### src/rtl/ex_stage.sv
// ex_stage: execute stage of the pipeline.
//
// Computes the ALU result for RV32I ALU ops and RV32M multiply (single cycle) and
// divide/remainder (iterative restoring division, one quotient bit per cycle).
// Holds the EX/MEM pipeline register that feeds the memory stage.
//
// Ports
//   clk, rst_n                 clock (rising edge), asynchronous active-low reset
//   alu_1_opr_i, alu_2_opr_i   ALU operands A and B
//   alu_op_i, alu_flag_i       operation code and SUB/SRA variant select
//   advance_pc_i .. reg_src_i  instruction fields carried to the memory stage
//   stall_o                    1 = upstream must hold every *_i stable
//   *_o (remaining)            EX/MEM pipeline register outputs
module ex_stage #(
    parameter int unsigned XLEN = 32
) (
    input  logic            clk,
    input  logic            rst_n,
    input  logic [XLEN-1:0] alu_1_opr_i,
    input  logic [XLEN-1:0] alu_2_opr_i,
    input  logic [3:0]      alu_op_i,
    input  logic            alu_flag_i,
    input  logic [XLEN-1:0] advance_pc_i,
    input  logic [XLEN-1:0] reg_2_data_i,
    input  logic            reg_write_i,
    input  logic [4:0]      reg_write_data_addr_i,
    input  logic            mem_write_i,
    input  logic [1:0]      mem_width_i,
    input  logic            mem_sign_extend_i,
    input  logic [1:0]      reg_src_i,
    output logic            stall_o,
    output logic [XLEN-1:0] alu_result_o,
    output logic [XLEN-1:0] advance_pc_o,
    output logic [XLEN-1:0] reg_2_data_o,
    output logic            reg_write_o,
    output logic [4:0]      reg_write_data_addr_o,
    output logic            mem_write_o,
    output logic [1:0]      mem_width_o,
    output logic            mem_sign_extend_o,
    output logic [1:0]      reg_src_o
);

    localparam int unsigned ShW  = $clog2(XLEN);
    localparam int unsigned CntW = ShW + 1;

    typedef enum logic [1:0] {StIdle, StBusy, StDone} state_e;

    state_e state_q, state_d;

    // ------------------------------------------------------------------------
    // Single-cycle ALU and multiplier
    // ------------------------------------------------------------------------
    logic [ShW-1:0]    shamt;
    logic [XLEN-1:0]   alu_res;
    logic              mul_a_signed;
    logic              mul_b_signed;
    logic [2*XLEN-1:0] mul_a;
    logic [2*XLEN-1:0] mul_b;
    logic [2*XLEN-1:0] product;
    logic              is_div;

    assign shamt  = alu_2_opr_i[ShW-1:0];
    assign is_div = (alu_op_i[3:2] == 2'b11);

    // Sign-extending both operands to 2*XLEN makes one truncated multiply cover
    // MUL, MULH, MULHSU and MULHU.
    assign mul_a_signed = (alu_op_i == 4'd9) || (alu_op_i == 4'd10);
    assign mul_b_signed = (alu_op_i == 4'd9);
    assign mul_a   = {{XLEN{mul_a_signed & alu_1_opr_i[XLEN-1]}}, alu_1_opr_i};
    assign mul_b   = {{XLEN{mul_b_signed & alu_2_opr_i[XLEN-1]}}, alu_2_opr_i};
    assign product = mul_a * mul_b;

    always_comb begin
        alu_res = '0;
        case (alu_op_i)
            4'd0:  alu_res = alu_flag_i ? alu_1_opr_i - alu_2_opr_i
                                        : alu_1_opr_i + alu_2_opr_i;
            4'd1:  alu_res = alu_1_opr_i << shamt;
            4'd2:  alu_res = {{(XLEN-1){1'b0}},
                              ($signed(alu_1_opr_i) < $signed(alu_2_opr_i))};
            4'd3:  alu_res = {{(XLEN-1){1'b0}}, (alu_1_opr_i < alu_2_opr_i)};
            4'd4:  alu_res = alu_1_opr_i ^ alu_2_opr_i;
            4'd5:  alu_res = alu_flag_i ? XLEN'($signed(alu_1_opr_i) >>> shamt)
                                        : alu_1_opr_i >> shamt;
            4'd6:  alu_res = alu_1_opr_i | alu_2_opr_i;
            4'd7:  alu_res = alu_1_opr_i & alu_2_opr_i;
            4'd8:  alu_res = product[XLEN-1:0];
            4'd9,
            4'd10,
            4'd11: alu_res = product[2*XLEN-1:XLEN];
            default: alu_res = '0;
        endcase
    end

    // ------------------------------------------------------------------------
    // Iterative divider
    // ------------------------------------------------------------------------
    logic [XLEN-1:0] div_rem_q, div_rem_d;
    logic [XLEN-1:0] div_quo_q, div_quo_d;  // dividend shifts out, quotient shifts in
    logic [XLEN-1:0] div_dsr_q, div_dsr_d;
    logic [XLEN-1:0] div_dnd_q, div_dnd_d;  // raw dividend for the special cases
    logic [CntW-1:0] div_cnt_q, div_cnt_d;
    logic            div_unsigned_q, div_unsigned_d;
    logic            div_is_rem_q, div_is_rem_d;
    logic            div_neg_q_q, div_neg_q_d;
    logic            div_neg_r_q, div_neg_r_d;
    logic            div_zero_q, div_zero_d;
    logic            div_ovf_q, div_ovf_d;

    logic            a_neg;
    logic            b_neg;
    logic [XLEN:0]   rem_shift;
    logic [XLEN:0]   rem_diff;
    logic [XLEN-1:0] quo_fix;
    logic [XLEN-1:0] rem_fix;
    logic [XLEN-1:0] div_res;

    assign a_neg = ~alu_op_i[0] & alu_1_opr_i[XLEN-1];
    assign b_neg = ~alu_op_i[0] & alu_2_opr_i[XLEN-1];

    // Restoring step: subtract the divisor from the shifted partial remainder and
    // keep the difference only when it does not go negative.
    assign rem_shift = {div_rem_q, div_quo_q[XLEN-1]};
    assign rem_diff  = rem_shift - {1'b0, div_dsr_q};

    assign quo_fix = div_neg_q_q ? '0 - div_quo_q : div_quo_q;
    assign rem_fix = div_neg_r_q ? '0 - div_rem_q : div_rem_q;

    always_comb begin
        div_res = div_is_rem_q ? rem_fix : quo_fix;
        if (div_zero_q) begin
            div_res = div_is_rem_q ? div_dnd_q : '1;
        end else if (div_ovf_q) begin
            div_res = div_is_rem_q ? '0 : div_dnd_q;
        end
    end

    // ------------------------------------------------------------------------
    // Control FSM and EX/MEM register next state
    // ------------------------------------------------------------------------
    logic [XLEN-1:0] alu_result_d;
    logic            reg_write_d;
    logic            mem_write_d;

    assign stall_o = rst_n && ((state_q == StBusy) || (state_q == StIdle && is_div));

    always_comb begin
        state_d        = state_q;
        div_rem_d      = div_rem_q;
        div_quo_d      = div_quo_q;
        div_dsr_d      = div_dsr_q;
        div_dnd_d      = div_dnd_q;
        div_cnt_d      = div_cnt_q;
        div_unsigned_d = div_unsigned_q;
        div_is_rem_d   = div_is_rem_q;
        div_neg_q_d    = div_neg_q_q;
        div_neg_r_d    = div_neg_r_q;
        div_zero_d     = div_zero_q;
        div_ovf_d      = div_ovf_q;
        alu_result_d   = alu_res;
        reg_write_d    = reg_write_i;
        mem_write_d    = mem_write_i;

        unique case (state_q)
            StIdle: begin
                if (is_div) begin
                    state_d        = StBusy;
                    div_rem_d      = '0;
                    div_quo_d      = a_neg ? '0 - alu_1_opr_i : alu_1_opr_i;
                    div_dsr_d      = b_neg ? '0 - alu_2_opr_i : alu_2_opr_i;
                    div_dnd_d      = alu_1_opr_i;
                    div_cnt_d      = '0;
                    div_unsigned_d = alu_op_i[0];
                    div_is_rem_d   = alu_op_i[1];
                    div_neg_q_d    = a_neg ^ b_neg;
                    div_neg_r_d    = a_neg;
                    div_zero_d     = (alu_2_opr_i == '0);
                    div_ovf_d      = ~alu_op_i[0]
                                     && (alu_1_opr_i == {1'b1, {(XLEN-1){1'b0}}})
                                     && (alu_2_opr_i == '1);
                    alu_result_d   = '0;
                    reg_write_d    = 1'b0;
                    mem_write_d    = 1'b0;
                end
            end
            StBusy: begin
                if (!rem_diff[XLEN]) begin
                    div_rem_d = rem_diff[XLEN-1:0];
                    div_quo_d = {div_quo_q[XLEN-2:0], 1'b1};
                end else begin
                    div_rem_d = rem_shift[XLEN-1:0];
                    div_quo_d = {div_quo_q[XLEN-2:0], 1'b0};
                end
                div_cnt_d = div_cnt_q + 1'b1;
                if (div_cnt_q == CntW'(XLEN - 1)) begin
                    state_d = StDone;
                end
                alu_result_d = '0;
                reg_write_d  = 1'b0;
                mem_write_d  = 1'b0;
            end
            StDone: begin
                // Upstream advances on this edge, so the held fields still belong
                // to the divide.
                state_d      = StIdle;
                alu_result_d = div_res;
            end
            default: state_d = StIdle;
        endcase
    end

    always_ff @(posedge clk or negedge rst_n) begin
        if (!rst_n) begin
            state_q               <= StIdle;
            div_rem_q             <= '0;
            div_quo_q             <= '0;
            div_dsr_q             <= '0;
            div_dnd_q             <= '0;
            div_cnt_q             <= '0;
            div_unsigned_q        <= 1'b0;
            div_is_rem_q          <= 1'b0;
            div_neg_q_q           <= 1'b0;
            div_neg_r_q           <= 1'b0;
            div_zero_q            <= 1'b0;
            div_ovf_q             <= 1'b0;
            alu_result_o          <= '0;
            advance_pc_o          <= '0;
            reg_2_data_o          <= '0;
            reg_write_o           <= 1'b0;
            reg_write_data_addr_o <= '0;
            mem_write_o           <= 1'b0;
            mem_width_o           <= '0;
            mem_sign_extend_o     <= 1'b0;
            reg_src_o             <= '0;
        end else begin
            state_q               <= state_d;
            div_rem_q             <= div_rem_d;
            div_quo_q             <= div_quo_d;
            div_dsr_q             <= div_dsr_d;
            div_dnd_q             <= div_dnd_d;
            div_cnt_q             <= div_cnt_d;
            div_unsigned_q        <= div_unsigned_d;
            div_is_rem_q          <= div_is_rem_d;
            div_neg_q_q           <= div_neg_q_d;
            div_neg_r_q           <= div_neg_r_d;
            div_zero_q            <= div_zero_d;
            div_ovf_q             <= div_ovf_d;
            alu_result_o          <= alu_result_d;
            advance_pc_o          <= advance_pc_i;
            reg_2_data_o          <= reg_2_data_i;
            reg_write_o           <= reg_write_d;
            reg_write_data_addr_o <= reg_write_data_addr_i;
            mem_write_o           <= mem_write_d;
            mem_width_o           <= mem_width_i;
            mem_sign_extend_o     <= mem_sign_extend_i;
            reg_src_o             <= reg_src_i;
        end
    end

    // The sign mode is folded into the latched magnitudes; keep it for debug visibility.
    logic unused_div_unsigned;
    assign unused_div_unsigned = div_unsigned_q;

endmodule

### config.mk
export PLATFORM = asap7
export DESIGN_NAME = ex_stage
export DESIGN_NICKNAME = d
export VERILOG_FILES = /design/src/rtl/ex_stage.sv
export SDC_FILE = /design/constraint.sdc
export NUM_CORES = 2
export LEC_CHECK = 0
export CORE_MARGIN = 1
export CORE_UTILIZATION = 40
export CORNER = TC
export CTS_BUF_LIST = BUFx8_ASAP7_75t_R
export CTS_CLUSTER_DIAMETER = 5
export CTS_CLUSTER_SIZE = 40
export DETAILED_ROUTE_END_ITERATION = 10
export DONT_BUFFER_PORTS = 1
export RECOVER_POWER = 25
export SLEW_MARGIN = 30
export SYNTH_ARGS = -nofsm -noshare
export SYNTH_HDL_FRONTEND = slang
export SYNTH_SLANG_ARGS = --single-unit
### constraint.sdc
# times in ps, capacitances in fF
create_clock -name clk -period 2360 [get_ports clk]
set_input_delay 118 -clock clk [delete_from_list [all_inputs] [get_ports clk]]
set_output_delay 118 -clock clk [all_outputs]
set_load 1 [all_outputs]
# == Yosys cells after proc, flatten, opt, wreduce, memory -nomap -nowiden ==
# Cells that the tools add are included.
# totals
inputBits,147
output_inout_bits,109
elab_cells,105
regBits,249
# classes
n_reduce_logical,14
magnitude_cmp,2
shifts,3
n_bitwise,9
n_eq_ne,19
addsub,8
n_mux,29
mul,1
# ops
operator,count
$mux W32,15
$pmux W32 S10,1
$pmux W32 S2,2
$sub A1 B32 Y32 const A,4
$pmux W32 S3,1
$eq A32 B32 Y1 const B,2
$lt A32 B32 Y1,2
$mul A33 B33 Y64,1
$sub A33 B32 Y33,1
$add A32 B32 Y32,1
$and A32 B32 Y32,1
$logic_not A32 Y1,1
$or A32 B32 Y32,1
$shl A32 B5 Y32,1
$shr A32 B5 Y32,1
$sshr A32 B5 Y32,1
$sub A32 B32 Y32,1
$xor A32 B32 Y32,1
$eq A4 B3 Y1 const B,4
$eq A4 B4 Y1 const B,4
$pmux W6 S2,1
$eq A4 B2 Y1 const B,2
$add A6 B1 Y6 const B,1
$eq A6 B5 Y1 const B,1
other kinds (20),34

# == Longest topological paths before layout ==
# logic_depth
depth_word,7
depth_mapped,42
ltp_nobuf,36

# == Least setup slack after synthesis ==
# Ideal clock, no wire load.
# synth_path
path_kind,input-to-reg
startpoint,in alu_2_opr_i[3]
endpoint,reg alu_result_o[24]
setup_time_ps,21.7
stages,41
path_slack_ps,932.0
arrival_time_ps,1406.3
n_path_buf,7
t_required_ps,2338.3
cell_sequence,BUFx2 > BUFx2 > BUFx2 > BUFx2 > BUFx2 > BUFx2 > BUFx2 > AND2x2 > FAx1 > INVx1 > FAx1 > INVx1 > FAx1 > XOR2x2 > XNOR2x2 > XOR2x2 > AND3x1 > FAx1 > [5 not listed] > INVx1 > FAx1 > MAJx2 > MAJx2 > OAI21x1 > AO31x2 > NAND2x1 > AO221x1 > AO211x2 > AND2x2 > OA31x2 > OR3x1 > OA211x2 > OAI21x1 > AND5x1 > OR2x2 > AO21x1 > AO32x1
# synth_via
elab_chain_cells,5
word_cells_on_any_way,11
cone_classes,add/sub: 2; mul: 1; shift: 3; mux: 5
# synth_lines
element,line,text
"start, declared",20,"input logic [XLEN-1:0] alu_2_opr_i,"
"parallel branches: the longest is 2 deep, another holds $mul A33 B33 Y64",-,
$pmux W32 S10 (*),75,case (alu_op_i)
$mux W32,166,if (is_div) begin
$pmux W32 S3 (*),164,unique case (state_q)
net alu_result_d[24],141,logic [XLEN-1:0] alu_result_d;
"end signal, assigned",248,alu_result_o <= alu_result_d;
"end, declared",32,"output logic [XLEN-1:0] alu_result_o,"
# Mark *: on every way through the listed nets, which the timed path passes.
# A chain may end at the register's enable or synchronous reset.

# == Worst setup path after layout ==
# layout_path
startpoint,in alu_2_opr_i[2]
endpoint,reg alu_result_o[24]
# The elaborated chain is that of the path after synthesis.

==> reports/results.tsv <==
metric	value	unit
status	complete, but fails checks	
violations	capacitance limit, slew limit	
core	2235	sq um
drive_gt1_share	33.89	%
cpMaxStageDelayCell	FAx1	
grt_pass1_wl	37180	um
cts_tree	done	
ys.flop_type	DFFASRHQNx1	
io_buffers	0	
num_rows	175	
dr.pass1.iters	6	
dpl_cell_area	886.3	sq um
min_period	1377	ps
worstReg2RegStart	div_quo_q[31]	
crit_top_cell	FAx1	
clock_latency	97	ps
max_freq	0.7260	GHz
synthArstFlopShare	100.0	%
finalMaxSlewViolations	125	
htree_levels	1	
cp.arrival	1450	ps
cp-startpoint	alu_2_opr_i[2]	
drv_cap	1	
routedWlPerCell	2.958	um
root_buffer	BUFx8	
fin_tns_setup	0	ps
dpl.cell_count	8411	
finalSetupViolations	0	
rsz0062_at_grt	no	
hold_path_depth	0	
worstPathRequired	2432	ps
slowest_delay	102	ps
die-area	2438	sq um
drc_errors	0	
rr_worst_depth	19	
period_share	58.37	%
crit_fanout	136	
wl_m2	8258	um
stdcell_count	8512	
min_from	advance_pc_i[20]	
skew	12.33	ps
io_pins	256	
gp_congestion	0.6289	
avgViaCountPerCell	7.897	
ant_nets	0	
final_cell_mix	2071 x INVx1, 1198 x AND2x2, 998 x FAx1	
grt_pass1_vias	61980	
antenna_cells	0	
ys_ff_latch	249	
grt_max_degree	192	
clk_path_buf_depth	3	
mostFrequentLayoutCell	INVx1	
syn2layout_area_growth	0.4660	%
start_util	40.17	%
yosys.cell_types.count	41	
design_area	902.1	sq um
overflow	0	
startpoint_type	input pin	
die_h	49.38	um
cts_buffers	29	
yosys_warnings	1	
drt-total-wl	25180	um
cts_sinks	249	
tightest_slew	486.7	ps
routed-wl-m4	3616	um
avgSynthCellArea	0.1092	sq um
n_fill_cell	11320	
clkTransAtPathRegs	19	ps
cp-end-kind	flip-flop	
wl_m3	12410	um
vias	67220	
drt-initial-drc-count	1995	
die_w	49.38	um
final_nets	9196	
syn_area	897.9	sq um
yosysSeqAreaShare	10.51	%
syn_inst	8221	
slew_headroom	-52.09	%
grt_use_total	12.21	%
hpwl	18950	um
crit_type	input pin to flip-flop	
worstHoldPathType	input pin to flip-flop	
hold_violations	0	
## critical path: cells and delay by family
family | cells | cell delay, ps
adder cells (fa/ha/maj) | 8 | 412
AND/OR/NAND/NOR | 8 | 272
AO/OA/AOI/OAI | 11 | 333
buffers and inverters | 4 | 71
XOR/XNOR | 3 | 132
## kinds of logic (layout without fill, tap and decap cells)
kind of cell,count (synthesis),after routing,synth area share (%)
compound gates,1344,1344,16.43
buf+inv,2601,2206,14.39
flops,249,249,10.51
simple gates,2173,2173,21.38
other cells,1,249,0.004872
fa+ha+maj,1207,1207,25.74
xor+xnor,646,646,11.54
## final cells by class
class	instances	area, sq um	share of cell area (%)
Tap cell	438	12.77	1.416
Clock buffer	29	5.074	0.5625
Tie cell	249	10.89	1.207
Inverter	2071	90.59	10.04
Timing Repair Buffer	81	8.048	0.8922
Clock inverter	25	6.094	0.6756
Multi-Input combinational cell	5370	674.2	74.74
Sequential cell	249	94.39	10.46
## synthesized netlist by cell type, drive strengths merged (2+ instances only)
master	count	area share, %
AO32	100	1.3
XNOR2	467	8.3
OA222	19	0.37
AOI21	62	0.81
AOI221	2	0.045
OR3	149	1.5
AO21	462	4.5
AOI22	5	0.081
AOI211	6	0.12
OR5	8	0.10
OR2	119	1.2
AO22	28	0.41
OAI22	7	0.11
OA21	269	3.1
AO31	4	0.10
NOR2	255	2.5
NOR3	5	0.089
OAI21	143	1.9
DFFASRHQN	249	11
AO211	2	0.052
AO33	8	0.13
XOR2	179	3.2
INV	2071	10
FA	998	23
BUF	530	4.3
AND4	29	0.33
AND3	130	1.3
OA31	4	0.097
NAND2	252	2.5
AO221	100	1.6
OR4	11	0.13
MAJ	209	3.1
AO222	11	0.21
AND2	1198	12
AND5	13	0.17
OA211	83	1.1
NAND3	4	0.071
OA22	28	0.45
## worst paths after layout
kind | slack, ps | endpoint
min in group asynchronous | 38 | div_cnt_q[3]
max in group asynchronous | 2011 | alu_result_o[28]
worst max-delay path | 983 | alu_result_o[24]
worst min register to register | 63 | div_cnt_q[2]
worst max register to register | 1480 | div_quo_q[0]
worst min-delay path | 8 | advance_pc_o[20]
## per-stage QoR
stage	hold WS, ps	util [%]	setup slack [ps]
2_1_floorplan	59.02	-	932.0
3_3_place_gp	61.05	39.61	996.2
3_5_place_dp	62.66	39.65	978.5
4_1_cts	0.6149	40.27	1073
5_1_grt	1.244	40.36	994.5
6_report	7.716	40.36	982.6
## layer usage
layer	global-route usage, %	vias to the layer above	part of all wire, %
M1	-	22180	-
M2	27.89	39190	33
M3	25.30	5380	49
M4	3.880	443	14
M5	2.464	16	3.4
M6	0	2	0.075
M7	0	-	0.0040
## state kept, by name, summed over array words and instances (netlist names)
signal / flops
reg_2_data_o: 32
mem_sign_extend_o: 1
reg_write_o: 1
div_neg_q_q: 1
reg_write_data_addr_o: 5
alu_result_o: 32
div_ovf_q: 1
div_dnd_q: 32
div_dsr_q: 32
div_neg_r_q: 1
div_is_rem_q: 1
state_q: 2
div_rem_q: 32
div_cnt_q: 6
mem_width_o: 2
reg_src_o: 2
div_zero_q: 1
div_quo_q: 32
advance_pc_o: 32
mem_write_o: 1
## repair_timing
action | in CTS | in global routing
resized for setup | 0 | 0
hold endpoints to repair | 95 | 6
setup buffers | 0 | 0
hold buffers | 36 | 6
Power is left out: the tool's default activity adds up to more than one toggle a clock period on the data nets, which glitch-free logic cannot reach.
